### config.mk
export PLATFORM = asap7
export DESIGN_NAME = stable_matching_comb
export DESIGN_NICKNAME = d
export VERILOG_FILES = /design/src/rtl/stable_matching_comb.sv
export SDC_FILE = /design/constraint.sdc
export NUM_CORES = 1
export LEC_CHECK = 0
export BUFFER_PORTS_ARGS = -buffer_cell BUFx2_ASAP7_75t_R
export CORE_ASPECT_RATIO = 0.7
export CORE_MARGIN = 1
export CORE_UTILIZATION = 40
export CORNER = WC
export CTS_CLUSTER_SIZE = 16
export DETAILED_ROUTE_END_ITERATION = 6
export GPL_TIMING_DRIVEN = 0
export SKIP_CTS_REPAIR_TIMING = 1
export SYNTH_ARGS = -nofsm -noshare
export SYNTH_HDL_FRONTEND = slang
export SYNTH_HIERARCHICAL = 1
export SYNTH_MINIMUM_KEEP_SIZE = 0
export SYNTH_SLANG_ARGS = --single-unit
export TNS_END_PERCENT = 10
### constraint.sdc
# times in ps, capacitances in fF
create_clock -name clk -period 640 [get_ports clk]
set_input_delay 0 -clock clk [delete_from_list [all_inputs] [get_ports clk]]
set_output_delay 0 -clock clk [all_outputs]
set_load 3 [all_outputs]
### src/rtl/stable_matching_comb.sv
// stable_matching_comb
//   Gale-Shapley deferred-acceptance engine. List-A members (proposers) work
//   down their ranked lists of list-B members (acceptors), one proposal per
//   clock. The engine stops when no free proposer has choices left, or when
//   the proposal cap N is reached. The result is then held until reset.
//
// Ports
//   clk        rising-edge clock
//   rst        asynchronous, active-high reset
//   g          packed preferences {sPref, rPref}; hold stable while running
//                rPref[r][k] = g[(r*Kr+k)*logS +: logS]
//                sPref[s][k] = g[R*Kr*logS + (s*Ks+k)*logR +: logR]
//   o          {finish, matchList}; matchList slice r = partner of acceptor r
//   r_matched  acceptor r currently holds a partner

// Rank lookup for one acceptor. It finds the first (best) position of two
// keys in that acceptor's preference list. Entries >= S never equal a key,
// because keys are always valid proposer indices.
module stable_matching_rank #(
    parameter int Kr   = 2,
    parameter int logS = 2,
    localparam int RKW = (Kr > 1) ? $clog2(Kr) : 1
) (
    input  logic [Kr-1:0][logS-1:0] pref,
    input  logic [logS-1:0]         key_a,
    input  logic [logS-1:0]         key_b,
    output logic                    hit_a,
    output logic [RKW-1:0]          rank_a,
    output logic [RKW-1:0]          rank_b
);
    always_comb begin
        hit_a  = 1'b0;
        rank_a = '0;
        rank_b = '0;
        // Scan from the back so the lowest matching position wins.
        for (int k = Kr - 1; k >= 0; k--) begin
            if (pref[k] == key_a) begin
                hit_a  = 1'b1;
                rank_a = RKW'(k);
            end
            if (pref[k] == key_b) rank_b = RKW'(k);
        end
    end
endmodule

module stable_matching_comb #(
    parameter int Kr = 2,
    parameter int Ks = 2,
    parameter int S  = 3,
    parameter int R  = 3,
    parameter int N  = S*S - S + 2,
    localparam int logS = $clog2(S),
    localparam int logR = $clog2(R),
    localparam int GW   = R*Kr*logS + S*Ks*logR,
    localparam int OW   = R*logS + 1
) (
    input  logic          clk,
    input  logic          rst,
    input  logic [GW-1:0] g,
    output logic [OW-1:0] o,
    output logic [R-1:0]  r_matched
);
    localparam int PW  = $clog2(Ks + 1);
    localparam int CW  = $clog2(N + 1);
    localparam int RKW = (Kr > 1) ? $clog2(Kr) : 1;

    logic [R-1:0][Kr-1:0][logS-1:0] rpref;
    logic [S-1:0][Ks-1:0][logR-1:0] spref;
    assign rpref = g[R*Kr*logS-1:0];
    assign spref = g[GW-1 -: S*Ks*logR];

    logic [S-1:0][PW-1:0]   ptr;
    logic [S-1:0]           s_matched;
    logic [R-1:0][logS-1:0] partner;
    logic [CW-1:0]          cnt;
    logic                   finish;

    assign o = {finish, partner};

    // Lowest-index free proposer that still has choices left.
    logic [logS-1:0] sel;
    logic            any_elig;
    logic [logR-1:0] cur_r;

    always_comb begin
        sel      = '0;
        any_elig = 1'b0;
        for (int i = S - 1; i >= 0; i--) begin
            if (!s_matched[i] && (ptr[i] < PW'(Ks))) begin
                sel      = logS'(i);
                any_elig = 1'b1;
            end
        end
        cur_r = '0;
        for (int i = 0; i < S; i++)
            for (int k = 0; k < Ks; k++)
                if (sel == logS'(i) && ptr[i] == PW'(k)) cur_r = spref[i][k];
    end

    logic [R-1:0]           hit_s;
    logic [R-1:0][RKW-1:0]  rank_s;
    logic [R-1:0][RKW-1:0]  rank_p;

    for (genvar r = 0; r < R; r++) begin : g_rank
        stable_matching_rank #(.Kr(Kr), .logS(logS)) u_rank (
            .pref   (rpref[r]),
            .key_a  (sel),
            .key_b  (partner[r]),
            .hit_a  (hit_s[r]),
            .rank_a (rank_s[r]),
            .rank_b (rank_p[r])
        );
    end

    // An out-of-range target (cur_r >= R) never equals any r, so it falls
    // through as a rejection. The current partner always appears in the
    // list, so rank_p is always meaningful when r_matched is set.
    logic            accept;
    logic            disp_vld;
    logic [logS-1:0] disp;

    always_comb begin
        accept   = 1'b0;
        disp_vld = 1'b0;
        disp     = '0;
        for (int r = 0; r < R; r++) begin
            if (cur_r == logR'(r) && hit_s[r] &&
                (!r_matched[r] || rank_s[r] < rank_p[r])) begin
                accept   = 1'b1;
                disp_vld = r_matched[r];
                disp     = partner[r];
            end
        end
    end

    always_ff @(posedge clk or posedge rst) begin
        if (rst) begin
            ptr       <= '0;
            s_matched <= '0;
            partner   <= '0;
            r_matched <= '0;
            cnt       <= '0;
            finish    <= 1'b0;
        end else if (!finish) begin
            if (!any_elig || cnt == CW'(N)) begin
                finish <= 1'b1;
            end else begin
                cnt <= cnt + CW'(1);
                for (int i = 0; i < S; i++)
                    if (sel == logS'(i)) ptr[i] <= ptr[i] + PW'(1);
                if (accept) begin
                    for (int r = 0; r < R; r++) begin
                        if (cur_r == logR'(r)) begin
                            partner[r]   <= sel;
                            r_matched[r] <= 1'b1;
                        end
                    end
                    // The displaced proposer keeps its pointer and resumes
                    // from its next choice.
                    for (int i = 0; i < S; i++) begin
                        if (sel == logS'(i))
                            s_matched[i] <= 1'b1;
                        else if (disp_vld && disp == logS'(i))
                            s_matched[i] <= 1'b0;
                    end
                end
            end
        end
    end
endmodule

==> results.toml, run 1 <==
[timing]
period_share = 1.02
setup_ws_ps = -11.5
setup_viol = 2
layout_min_cycle_time_ps = 652
worst_pin_slew_ps = 96.6
skew_ps = 11.2
report.final.slew_viol_count = 0
slew_headroom = 0.698
fmax_ghz = 1.53
rsz0062_at_grt = "true"
hold_viol = 4
hold_slack_ps = -1.52

[grt]
grt_use_m2 = 0.164
grt-busiest-layer = "M2"
grt_pass1_wl_um = 822
m4_usage = 0.0194
grt_max_degree = 13
grt_overflow = 0
grt_pass1_vias = 1710
grt_usage = 0.0618
grt_use_m3 = 0.103

[routing]
drc = 0
vias_per_cell = 6.17
drt_wl_total_um = 547
drtPass1Iterations = 3
wl_m3_um = 235
drt_iter0_markers = 49
wirelength_m2_um = 236
wl_m4_um = 57
ant_nets = 0
via_count = 2060
wl_per_cell_um = 1.64

[clocking]
clk_latency_ps = 76
cts_root_buffer = "BUFx2"
numCtsBuffers = 3
cts_tree = "built"
cts_htree_levels = 1
clockBufferDepth = 2
clk_pin_slew_ps = 67
cts.sinks = 23

[die]
fp-row-count = 25
dieArea_um2 = 104
core_area_um2 = 65.6
die-width_um = 11.8
io_pins = 36
start_util = 0.410
die_h_um = 8.86

[status]
status = "finished with violations"
failed_checks = "hold timing, setup timing"

[power_and_ir_drop]
power_leakage_nw = 434
vdd_ir_drop_max_uv = 585
p_per_area_nw_per_um2 = 1390

[worst_setup_path]
cp.required_ps = 711
end_kind = "flip-flop"
path_common_cell = "NAND2x1"
r2r_setup_slack_ps = -12
start_kind = "flip-flop"
path_cells = "BUFx3, NAND2x1, AO21x2, INVx5, BUFx2, XNOR2x2, AO22x1, NAND2x1, AOI221x1, AND2x4, AO222x2, OR3x1, OA21x2"
r2r-start = "ptr[3]$_DFFE_PP0P_"
r2r_end = "s_matched[2]$_DFFE_PP0P_"
critPathMaxStageDelay_ps = 123
critPathArrivalTime_ps = 722
crit_slowest_cell = "DFFASRHQNx1"
worstSetupPathType = "reg2reg"
cp_max_fo = 5
reg2reg_depth = 13

[finish]
drive_gt1_frac = 0.489
final_cell_area_um2 = 35.2
antenna_cells = 0
fillers = 375
final_nets = 311
syn2layout_area_growth_pct = 30.8

[logic_synthesis]
synth_area_um2 = 26.9
synth_area_leader_cell = "DFFASRHQNx1"
yosysTopAreaCellShare = 0.324
ys_warn_count = 35
synth_ff_type = "DFFASRHQNx1"
syn_area_per_cell_um2 = 0.144
synthTopCellsByCount = "23 x DFFASRHQNx1, 20 x INVx1, 18 x AO21x1"
synthArstFlopShare = 1.00
yosysUniqueCellTypes = 36
synth_cells = 187
yosys-top-cells-area = "DFFASRHQNx1 32%, XNOR2x1 7.8%, XNOR2x2 6.6%"
synth.most_common_cell = "DFFASRHQNx1"
yosysSeqAreaShare = 0.324
ys_seq_elements = 23

[placement]
hpwl_um = 412
io_buffers = 35
place_area_um2 = 32.1
place.gp.congestion = 0.509

[run]
drv_cap = 0

[hold_path]
hold_path_class = "in2async"
==> worst max-delay path by stage <==
stage / end / slack, ps / start
after floorplan: s_matched[0]$_DFFE_PP0P_ / -0.5 / ptr[3]$_DFFE_PP0P_
after global placement: s_matched[2]$_DFFE_PP0P_ / -45 / ptr[3]$_DFFE_PP0P_
after detailed placement: s_matched[0]$_DFFE_PP0P_ / -50 / ptr[3]$_DFFE_PP0P_
after CTS: s_matched[2]$_DFFE_PP0P_ / -63 / ptr[3]$_DFFE_PP0P_
after global routing: s_matched[2]$_DFFE_PP0P_ / -19 / ptr[3]$_DFFE_PP0P_
final: s_matched[2]$_DFFE_PP0P_ / -12 / ptr[3]$_DFFE_PP0P_
==> per-layer routing <==
layer  part of all wire  vias to the layer above
M2                 0.43                     1126
M1                    -                      786
M6                    0                        0
M7                    0                        -
M3                 0.43                      127
M4                 0.10                       21
M5                0.031                        0
==> flip-flops by register name, indices dropped and copies added (netlist names) <==
signal and cells:
o 6, ptr 6, cnt 4, r_matched 3, s_matched 3, finish 1
==> logic make-up (layout without fill, tap and decap cells) <==
logic type | count (synthesis) | in the layout | synth area share
AO/OA/AOI/OAI | 53 | 53 | 0.232
XOR/XNOR | 33 | 33 | 0.203
buffers and inverters | 32 | 107 | 0.0836
flip-flops | 23 | 23 | 0.324
other | 1 | 23 | 0.00163
AND/OR/NAND/NOR | 45 | 45 | 0.155
==> critical path: cells and delay by family (launching register included) <==
kind	cells	cell delay [ps]
xor+xnor	1	51
buf+inv	3	98
compound gates	5	239
flops	1	123
simple gates	4	134
==> cell usage in the layout, fill, tap and decap left out <==
master and n:
BUFx2 72, DFFASRHQNx1 23, TIEHIx1 23, INVx1 20, AO21x1 18, XNOR2x1 12
XNOR2x2 11, NAND2x1 10, XOR2x2 10, AND3x1 9, AND2x2 7, BUFx6f 7
OAI21x1 6, OA211x2 6, OR3x1 5, AOI22x1 4, OA21x2 4, BUFx3 3
AOI221x1 3, AOI21x1 3, OR2x2 3, AO22x1 3, NOR2x1 2, AO21x2 2
AND3x4 2, INVx2 2, AO222x2 2, NAND2x2 1, INVx6 1, AND4x1 1
AND3x2 1, INVx5 1, AO32x1 1, AND4x2 1, AO211x2 1, NAND3x1 1
AND2x4 1, AND5x1 1, INVx4 1
==> metrics by stage <==
stage	worst slack [ps]	instances	utilization	TNS (ps)	power, mW
after floorplan	-0.494	209	-	-0.988	0.0298
after global placement	-44.6	294	0.485	-130	0.0334
after detailed placement	-50.0	296	0.490	-146	0.0339
after CTS	-63.4	300	0.494	-176	0.0487
after global routing	-19.2	334	0.536	-49.5	0.0509
final	-11.5	334	0.536	-22.3	0.0489
==> final cells by class <==
type                       instances  area [um^2]  share of cell area
multi-input combinational        131         16.1               0.459
inverter                          23         1.15              0.0328
tap                               50         1.46              0.0415
tie                               23         1.01              0.0286
sequential                        23         8.72               0.248
timing repair buffer              70         5.28               0.150
clock buffer                       4        0.292             0.00830
timing repair inverter             2        0.146             0.00415
buffer                             8        0.962              0.0274
==> where the power goes <==
part	total (mW)	switching, mW	internal (mW)
Sequential	0.0196	0	0.0196
Combinational	0.0141	0.00589	0.00787
Clock	0.0152	0.0102	0.00497
Power figures use the tool's default switching activity.
==> run 2: changes to the inputs <==
Settings changed: TNS_END_PERCENT 10 to 100.
==> run 2 against run 1 <==
The flow finishes with violations (setup timing). Final area is 1.9% lower. Non-clock buffer count is 9 lower. Flip-flop and latch count stayed put. Combinational power hardly changed. Power is 0.19% higher. Largest power group unchanged. Sequential power hardly changed. Critical path depth is 1 higher. Clock power hardly changed. Die area stayed put. Worst hold slack better by 5.0 ps.
==> results.toml, run 2 (synthesis results as in run 1) <==
[finish]
antenna_cells = 0
final_cell_area_um2 = 34.5
stdcell_count = 324
fillers = 360
final_common_cell = "BUFx2"
final_nets = 301
drive_gt1_frac = 0.474
syn2layout_area_growth_pct = 28.4
layout_common_cells = "62 x BUFx2, 23 x DFFASRHQNx1, 23 x TIEHIx1"

[routing]
wl_per_cell_um = 1.65
vias_per_cell = 6.00
drc = 0
ant_nets = 0
drt_wl_total_um = 535
drtPass1Iterations = 2
drt_iter0_markers = 38
via_count = 1945

[grt]
grt_overflow = 0
grt_usage = 0.0619
grt_pass1_wl_um = 819
grt_pass1_vias = 1684
grt_max_degree = 13

[power_and_ir_drop]
p_int_mw = 0.0325
p_comb_frac = 0.289
clkPwrFrac = 0.311
vdd_ir_drop_max_uv = 817
power_switching_mw = 0.0162
power_leakage_nw = 418
swShare = 0.330
p_seq_frac = 0.400
p_per_area_nw_per_um2 = 1420

[timing]
setup_viol = 2
worst_pin_slew_ps = 89.4
report.final.slew_viol_count = 0
layout_min_cycle_time_ps = 653
slew_headroom = 0.721
fmax_ghz = 1.53
rsz0062_at_grt = "true"
setup_ws_ps = -12.5
skew_ps = 7.93
period_share = 1.02
hold_viol = 0

[clocking]
clk_latency_ps = 74
numCtsBuffers = 3
cts_tree = "built"
clockBufferDepth = 2
cts_htree_levels = 1
clk_pin_slew_ps = 63
cts.sinks = 23
cts_root_buffer = "BUFx2"

[placement]
place_area_um2 = 32.1
dp_slack_ps = -44.6
dp.cells = 296
hpwl_um = 415
io_buffers = 35
place.gp.congestion = 0.506

[die]
die_h_um = 8.86
die-width_um = 11.8
core_area_um2 = 65.6
fp-row-count = 25
dieArea_um2 = 104
start_util = 0.410
io_pins = 36

[status]
status = "finished with violations"
failed_checks = "setup timing"

[worst_setup_path]
start_kind = "flip-flop"
r2r_setup_slack_ps = -13
critical_path.top_delay_family = "compound AO/OA/AOI/OAI gates"
cp_num_buf_inv = 3
critPathArrivalTime_ps = 725
crit_slowest_cell = "DFFASRHQNx1"
worstSetupPathType = "reg2reg"
cp.required_ps = 712
path_cells = "BUFx3, NAND2x1, AO21x2, INVx5, XNOR2x1, OA211x2, INVx2, AO21x1, NAND2x1, AOI221x1, AND2x2, AO222x2, OR3x1, OA21x2"
path_common_cell = "NAND2x1"
cp_max_fo = 6
critPathMaxStageDelay_ps = 119
end_kind = "flip-flop"

[run]
drv_cap = 0

[hold_path]
hold_path_class = "in2async"
==> run 2: worst reg2reg max path: stages (launching register included) <==
cell and delay (ps):
DFFASRHQNx1 119, BUFx3 42, NAND2x1 12, AO21x2 55, INVx5 28, XNOR2x1 37
OA211x2 44, INVx2 10, AO21x1 31, NAND2x1 23, AOI221x1 34, AND2x2 55
AO222x2 70, OR3x1 52, OA21x2 40
==> run 2: metrics by stage <==
step	hold WS [ps]	setup TNS [ps]	util	total power, mW
3_5_place_dp	30.1	-127	0.490	0.0339
2_1_floorplan	44.1	0	-	0.0298
4_1_cts	-67.2	-147	0.494	0.0491
3_3_place_gp	93.9	-127	0.486	0.0335
5_1_grt	5.38	-88.0	0.526	0.0510
6_report	3.43	-24.2	0.526	0.0490
==> run 2: path summary, 6_finish.rpt <==
kind	from	endpoint	cells after the start
setup reg to reg	ptr[3]$_DFFE_PP0P_	s_matched[2]$_DFFE_PP0P_	14
min in group clk	g[20]	r_matched[1]$_DFFE_PP0P_	5
hold / removal	rst	s_matched[1]$_DFFE_PP0P_	5
setup / recovery	ptr[3]$_DFFE_PP0P_	s_matched[2]$_DFFE_PP0P_	14
max in group asynchronous	rst	finish$_DFF_PP0_	6
hold reg to reg	ptr[0]$_DFFE_PP0P_	ptr[1]$_DFFE_PP0P_	1
==> run 2: power groups by stage <==
stage                     Clock [mW]  Combinational, mW  Sequential, mW
after CTS                     0.0159             0.0136          0.0196
after global routing          0.0165             0.0149          0.0196
final                         0.0152             0.0142          0.0196
after global placement             0             0.0132          0.0203
after detailed placement           0             0.0136          0.0203
after floorplan                    0            0.00953          0.0203
==> run 2: cell type report <==
class,count,area [um^2],share of cell area
repair inverters,1,0.0583,0.00169
tie cells,23,1.01,0.0292
inverters,23,1.17,0.0338
multi-input cells,131,16.1,0.466
flip-flops and latches,23,8.72,0.253
repair buffers,61,4.75,0.138
plain buffers,8,0.962,0.0279
well taps,50,1.46,0.0423
clock buffers,4,0.292,0.00845
==> run 2: layer usage <==
metal	up-vias	wire, um	GRT usage
M7	-	0	0
M6	0	0	0
M5	0	16	0.0171
M4	19	55	0.0190
M3	111	223	0.0993
M2	1047	240	0.170
M1	768	-	-
==> run 3: changes to the inputs <==
Settings changed: CORE_UTILIZATION 40 to 50, PLACE_DENSITY set to 0.76.
==> run 3 against run 2 <==
Non-clock buffer count up 10. Final area up 1.6%. Cell count up 1.2%. Clock power about the same. The flow still finishes with violations (setup timing). Highest routed layer unchanged. Setup slack better by 6.8 ps. Flip-flop and latch count unchanged. Critical path depth down 1. Via count up 4.5%. Power down 0.32%. Clock-buffer cell count unchanged. Maximum frequency up 1.1%.
==> results.toml, run 3 (synthesis results as in run 1) <==
[worst_setup_path]
path_cells = "BUFx3, NAND2x1, AO21x2, BUFx2, BUFx2, INVx3, BUFx2, AOI221x1, AO21x2, AND3x4, AO222x2, OR3x1, OA21x2"
cp.required_ps = 712
reg2reg_depth = 13
cp_num_buf_inv = 5
worstSetupPathType = "reg2reg"
r2r_setup_slack_ps = -6
end_kind = "flip-flop"
path_common_cell = "BUFx2"
critPathMaxStageDelay_ps = 119
start_kind = "flip-flop"
critical_path.top_delay_family = "compound AO/OA/AOI/OAI gates"
crit_slowest_cell = "DFFASRHQNx1"
cp_max_fo = 5
cp_num_cells = 13
critPathArrivalTime_ps = 718

[clocking]
numCtsBuffers = 3
cts.sinks = 23
clk_latency_ps = 73
cts_tree = "built"
cts_root_buffer = "BUFx2"
clockBufferDepth = 2
cts_htree_levels = 1
clk_pin_slew_ps = 61

[placement]
place.gp.congestion = 0.526
place_area_um2 = 31.7
io_buffers = 35
dp.cells = 288
hpwl_um = 397

[hold_path]
hold_path_class = "in2async"

[die]
die-width_um = 10.8
core_area_um2 = 51.6
start_util = 0.520
die_h_um = 8.13
dieArea_um2 = 87.5
io_pins = 36
fp-row-count = 22

[power_and_ir_drop]
p_seq_frac = 0.401
power_switching_mw = 0.0162
finalPower_mw = 0.0489
p_comb_frac = 0.292
clkPwrFrac = 0.307
swShare = 0.331
power_leakage_nw = 431
vdd_ir_drop_max_uv = 645
p_per_area_nw_per_um2 = 1390
p_int_mw = 0.0323

[routing]
drt_wl_total_um = 550
ant_nets = 0
via_count = 2033
drc = 0
drtPass1Iterations = 4
vias_per_cell = 6.20
wl_per_cell_um = 1.68
drt_iter0_markers = 23

[run]
drv_cap = 0

[finish]
syn2layout_area_growth_pct = 30.5
stdcell_count = 328
final_nets = 311
final_core_util = 0.679
layout_common_cells = "73 x BUFx2, 23 x DFFASRHQNx1, 23 x TIEHIx1"
final_common_cell = "BUFx2"
final_cell_area_um2 = 35.1
drive_gt1_frac = 0.496
antenna_cells = 0

[timing]
worst_pin_slew_ps = 120
report.final.slew_viol_count = 0
slew_headroom = 0.626
hold_slack_ps = 23.6
skew_ps = 7.44
rsz0062_at_grt = "true"
hold_viol = 0
period_share = 1.01
layout_min_cycle_time_ps = 646
setup_ws_ps = -5.73
setup_viol = 2
fmax_ghz = 1.55

[grt]
grt_pass1_vias = 1747
grt_usage = 0.0702
grt_max_degree = 24
grt_overflow = 0
grt_pass1_wl_um = 791

[status]
failed_checks = "setup timing"
status = "finished with violations"
==> run 3: changes by cell type in the layout (fill, tap and decap cells not counted) <==
cell | before | now
BUFx6f | 9 | 6
NAND3x2 | 0 | 1
BUFx3 | 2 | 4
NAND3x1 | 1 | 0
AND3x2 | 1 | 0
AND2x2 | 8 | 7
BUFx2 | 62 | 73
AND3x1 | 9 | 10
INVx3 | 0 | 1
INVx1 | 19 | 18
AND2x4 | 0 | 1
==> run 3: path summary, 6_finish.rpt <==
kind / startpoint / end
hold / removal: rst / ptr[4]$_DFFE_PP0P_
setup reg to reg: ptr[3]$_DFFE_PP0P_ / s_matched[0]$_DFFE_PP0P_
max in group asynchronous: rst / o[0]$_DFFE_PP0P_
min in group clk: g[20] / r_matched[1]$_DFFE_PP0P_
setup / recovery: ptr[3]$_DFFE_PP0P_ / s_matched[0]$_DFFE_PP0P_
hold reg to reg: ptr[2]$_DFFE_PP0P_ / ptr[3]$_DFFE_PP0P_
==> run 3: power by group through the flow <==
stage | logic [mW] | registers [mW] | clock network (mW)
6_report | 0.0143 | 0.0196 | 0.0150
3_3_place_gp | 0.0131 | 0.0203 | 0
2_1_floorplan | 0.00953 | 0.0203 | 0
5_1_grt | 0.0149 | 0.0196 | 0.0159
3_5_place_dp | 0.0132 | 0.0203 | 0
4_1_cts | 0.0132 | 0.0196 | 0.0152
==> run 3: area by class of cell <==
class / count / area, um^2
inverter: 23 / 1.18
timing repair inverter: 1 / 0.0729
sequential: 23 / 8.72
tie: 23 / 1.01
fill: 259 / 16.6
multi-input combinational: 131 / 16.3
tap: 44 / 1.28
timing repair buffer: 71 / 5.29
clock buffer: 4 / 0.292
buffer: 8 / 0.962
==> run 3: stage by stage <==
stage	worst slack, ps	TNS [ps]
after floorplan	0.140	0
after global placement	-39.7	-113
after detailed placement	-42.6	-123
after CTS	-52.5	-146
after global routing	-15.1	-36.9
final	-5.73	-9.51
==> run 3: per-layer routing <==
| layer | track usage | vias to the layer above | wire length (um) |
|---|---|---|---|
| M1 | - | 786 | - |
| M2 | 0.185 | 1083 | 204 |
| M3 | 0.118 | 142 | 246 |
| M4 | 0.0209 | 22 | 75 |
| M5 | 0.0228 | 0 | 23 |
| M6 | 0 | 0 | 0 |
| M7 | 0 | - | 0 |
==> run 3: worst reg2reg max path, stage by stage (launching register included) <==
cell and delay [ps]:
DFFASRHQNx1 119, BUFx3 41, NAND2x1 12, AO21x2 52
BUFx2 39, BUFx2 33, INVx3 19, BUFx2 30
AOI221x1 33, AO21x2 56, AND3x4 50, AO222x2 68
OR3x1 52, OA21x2 41
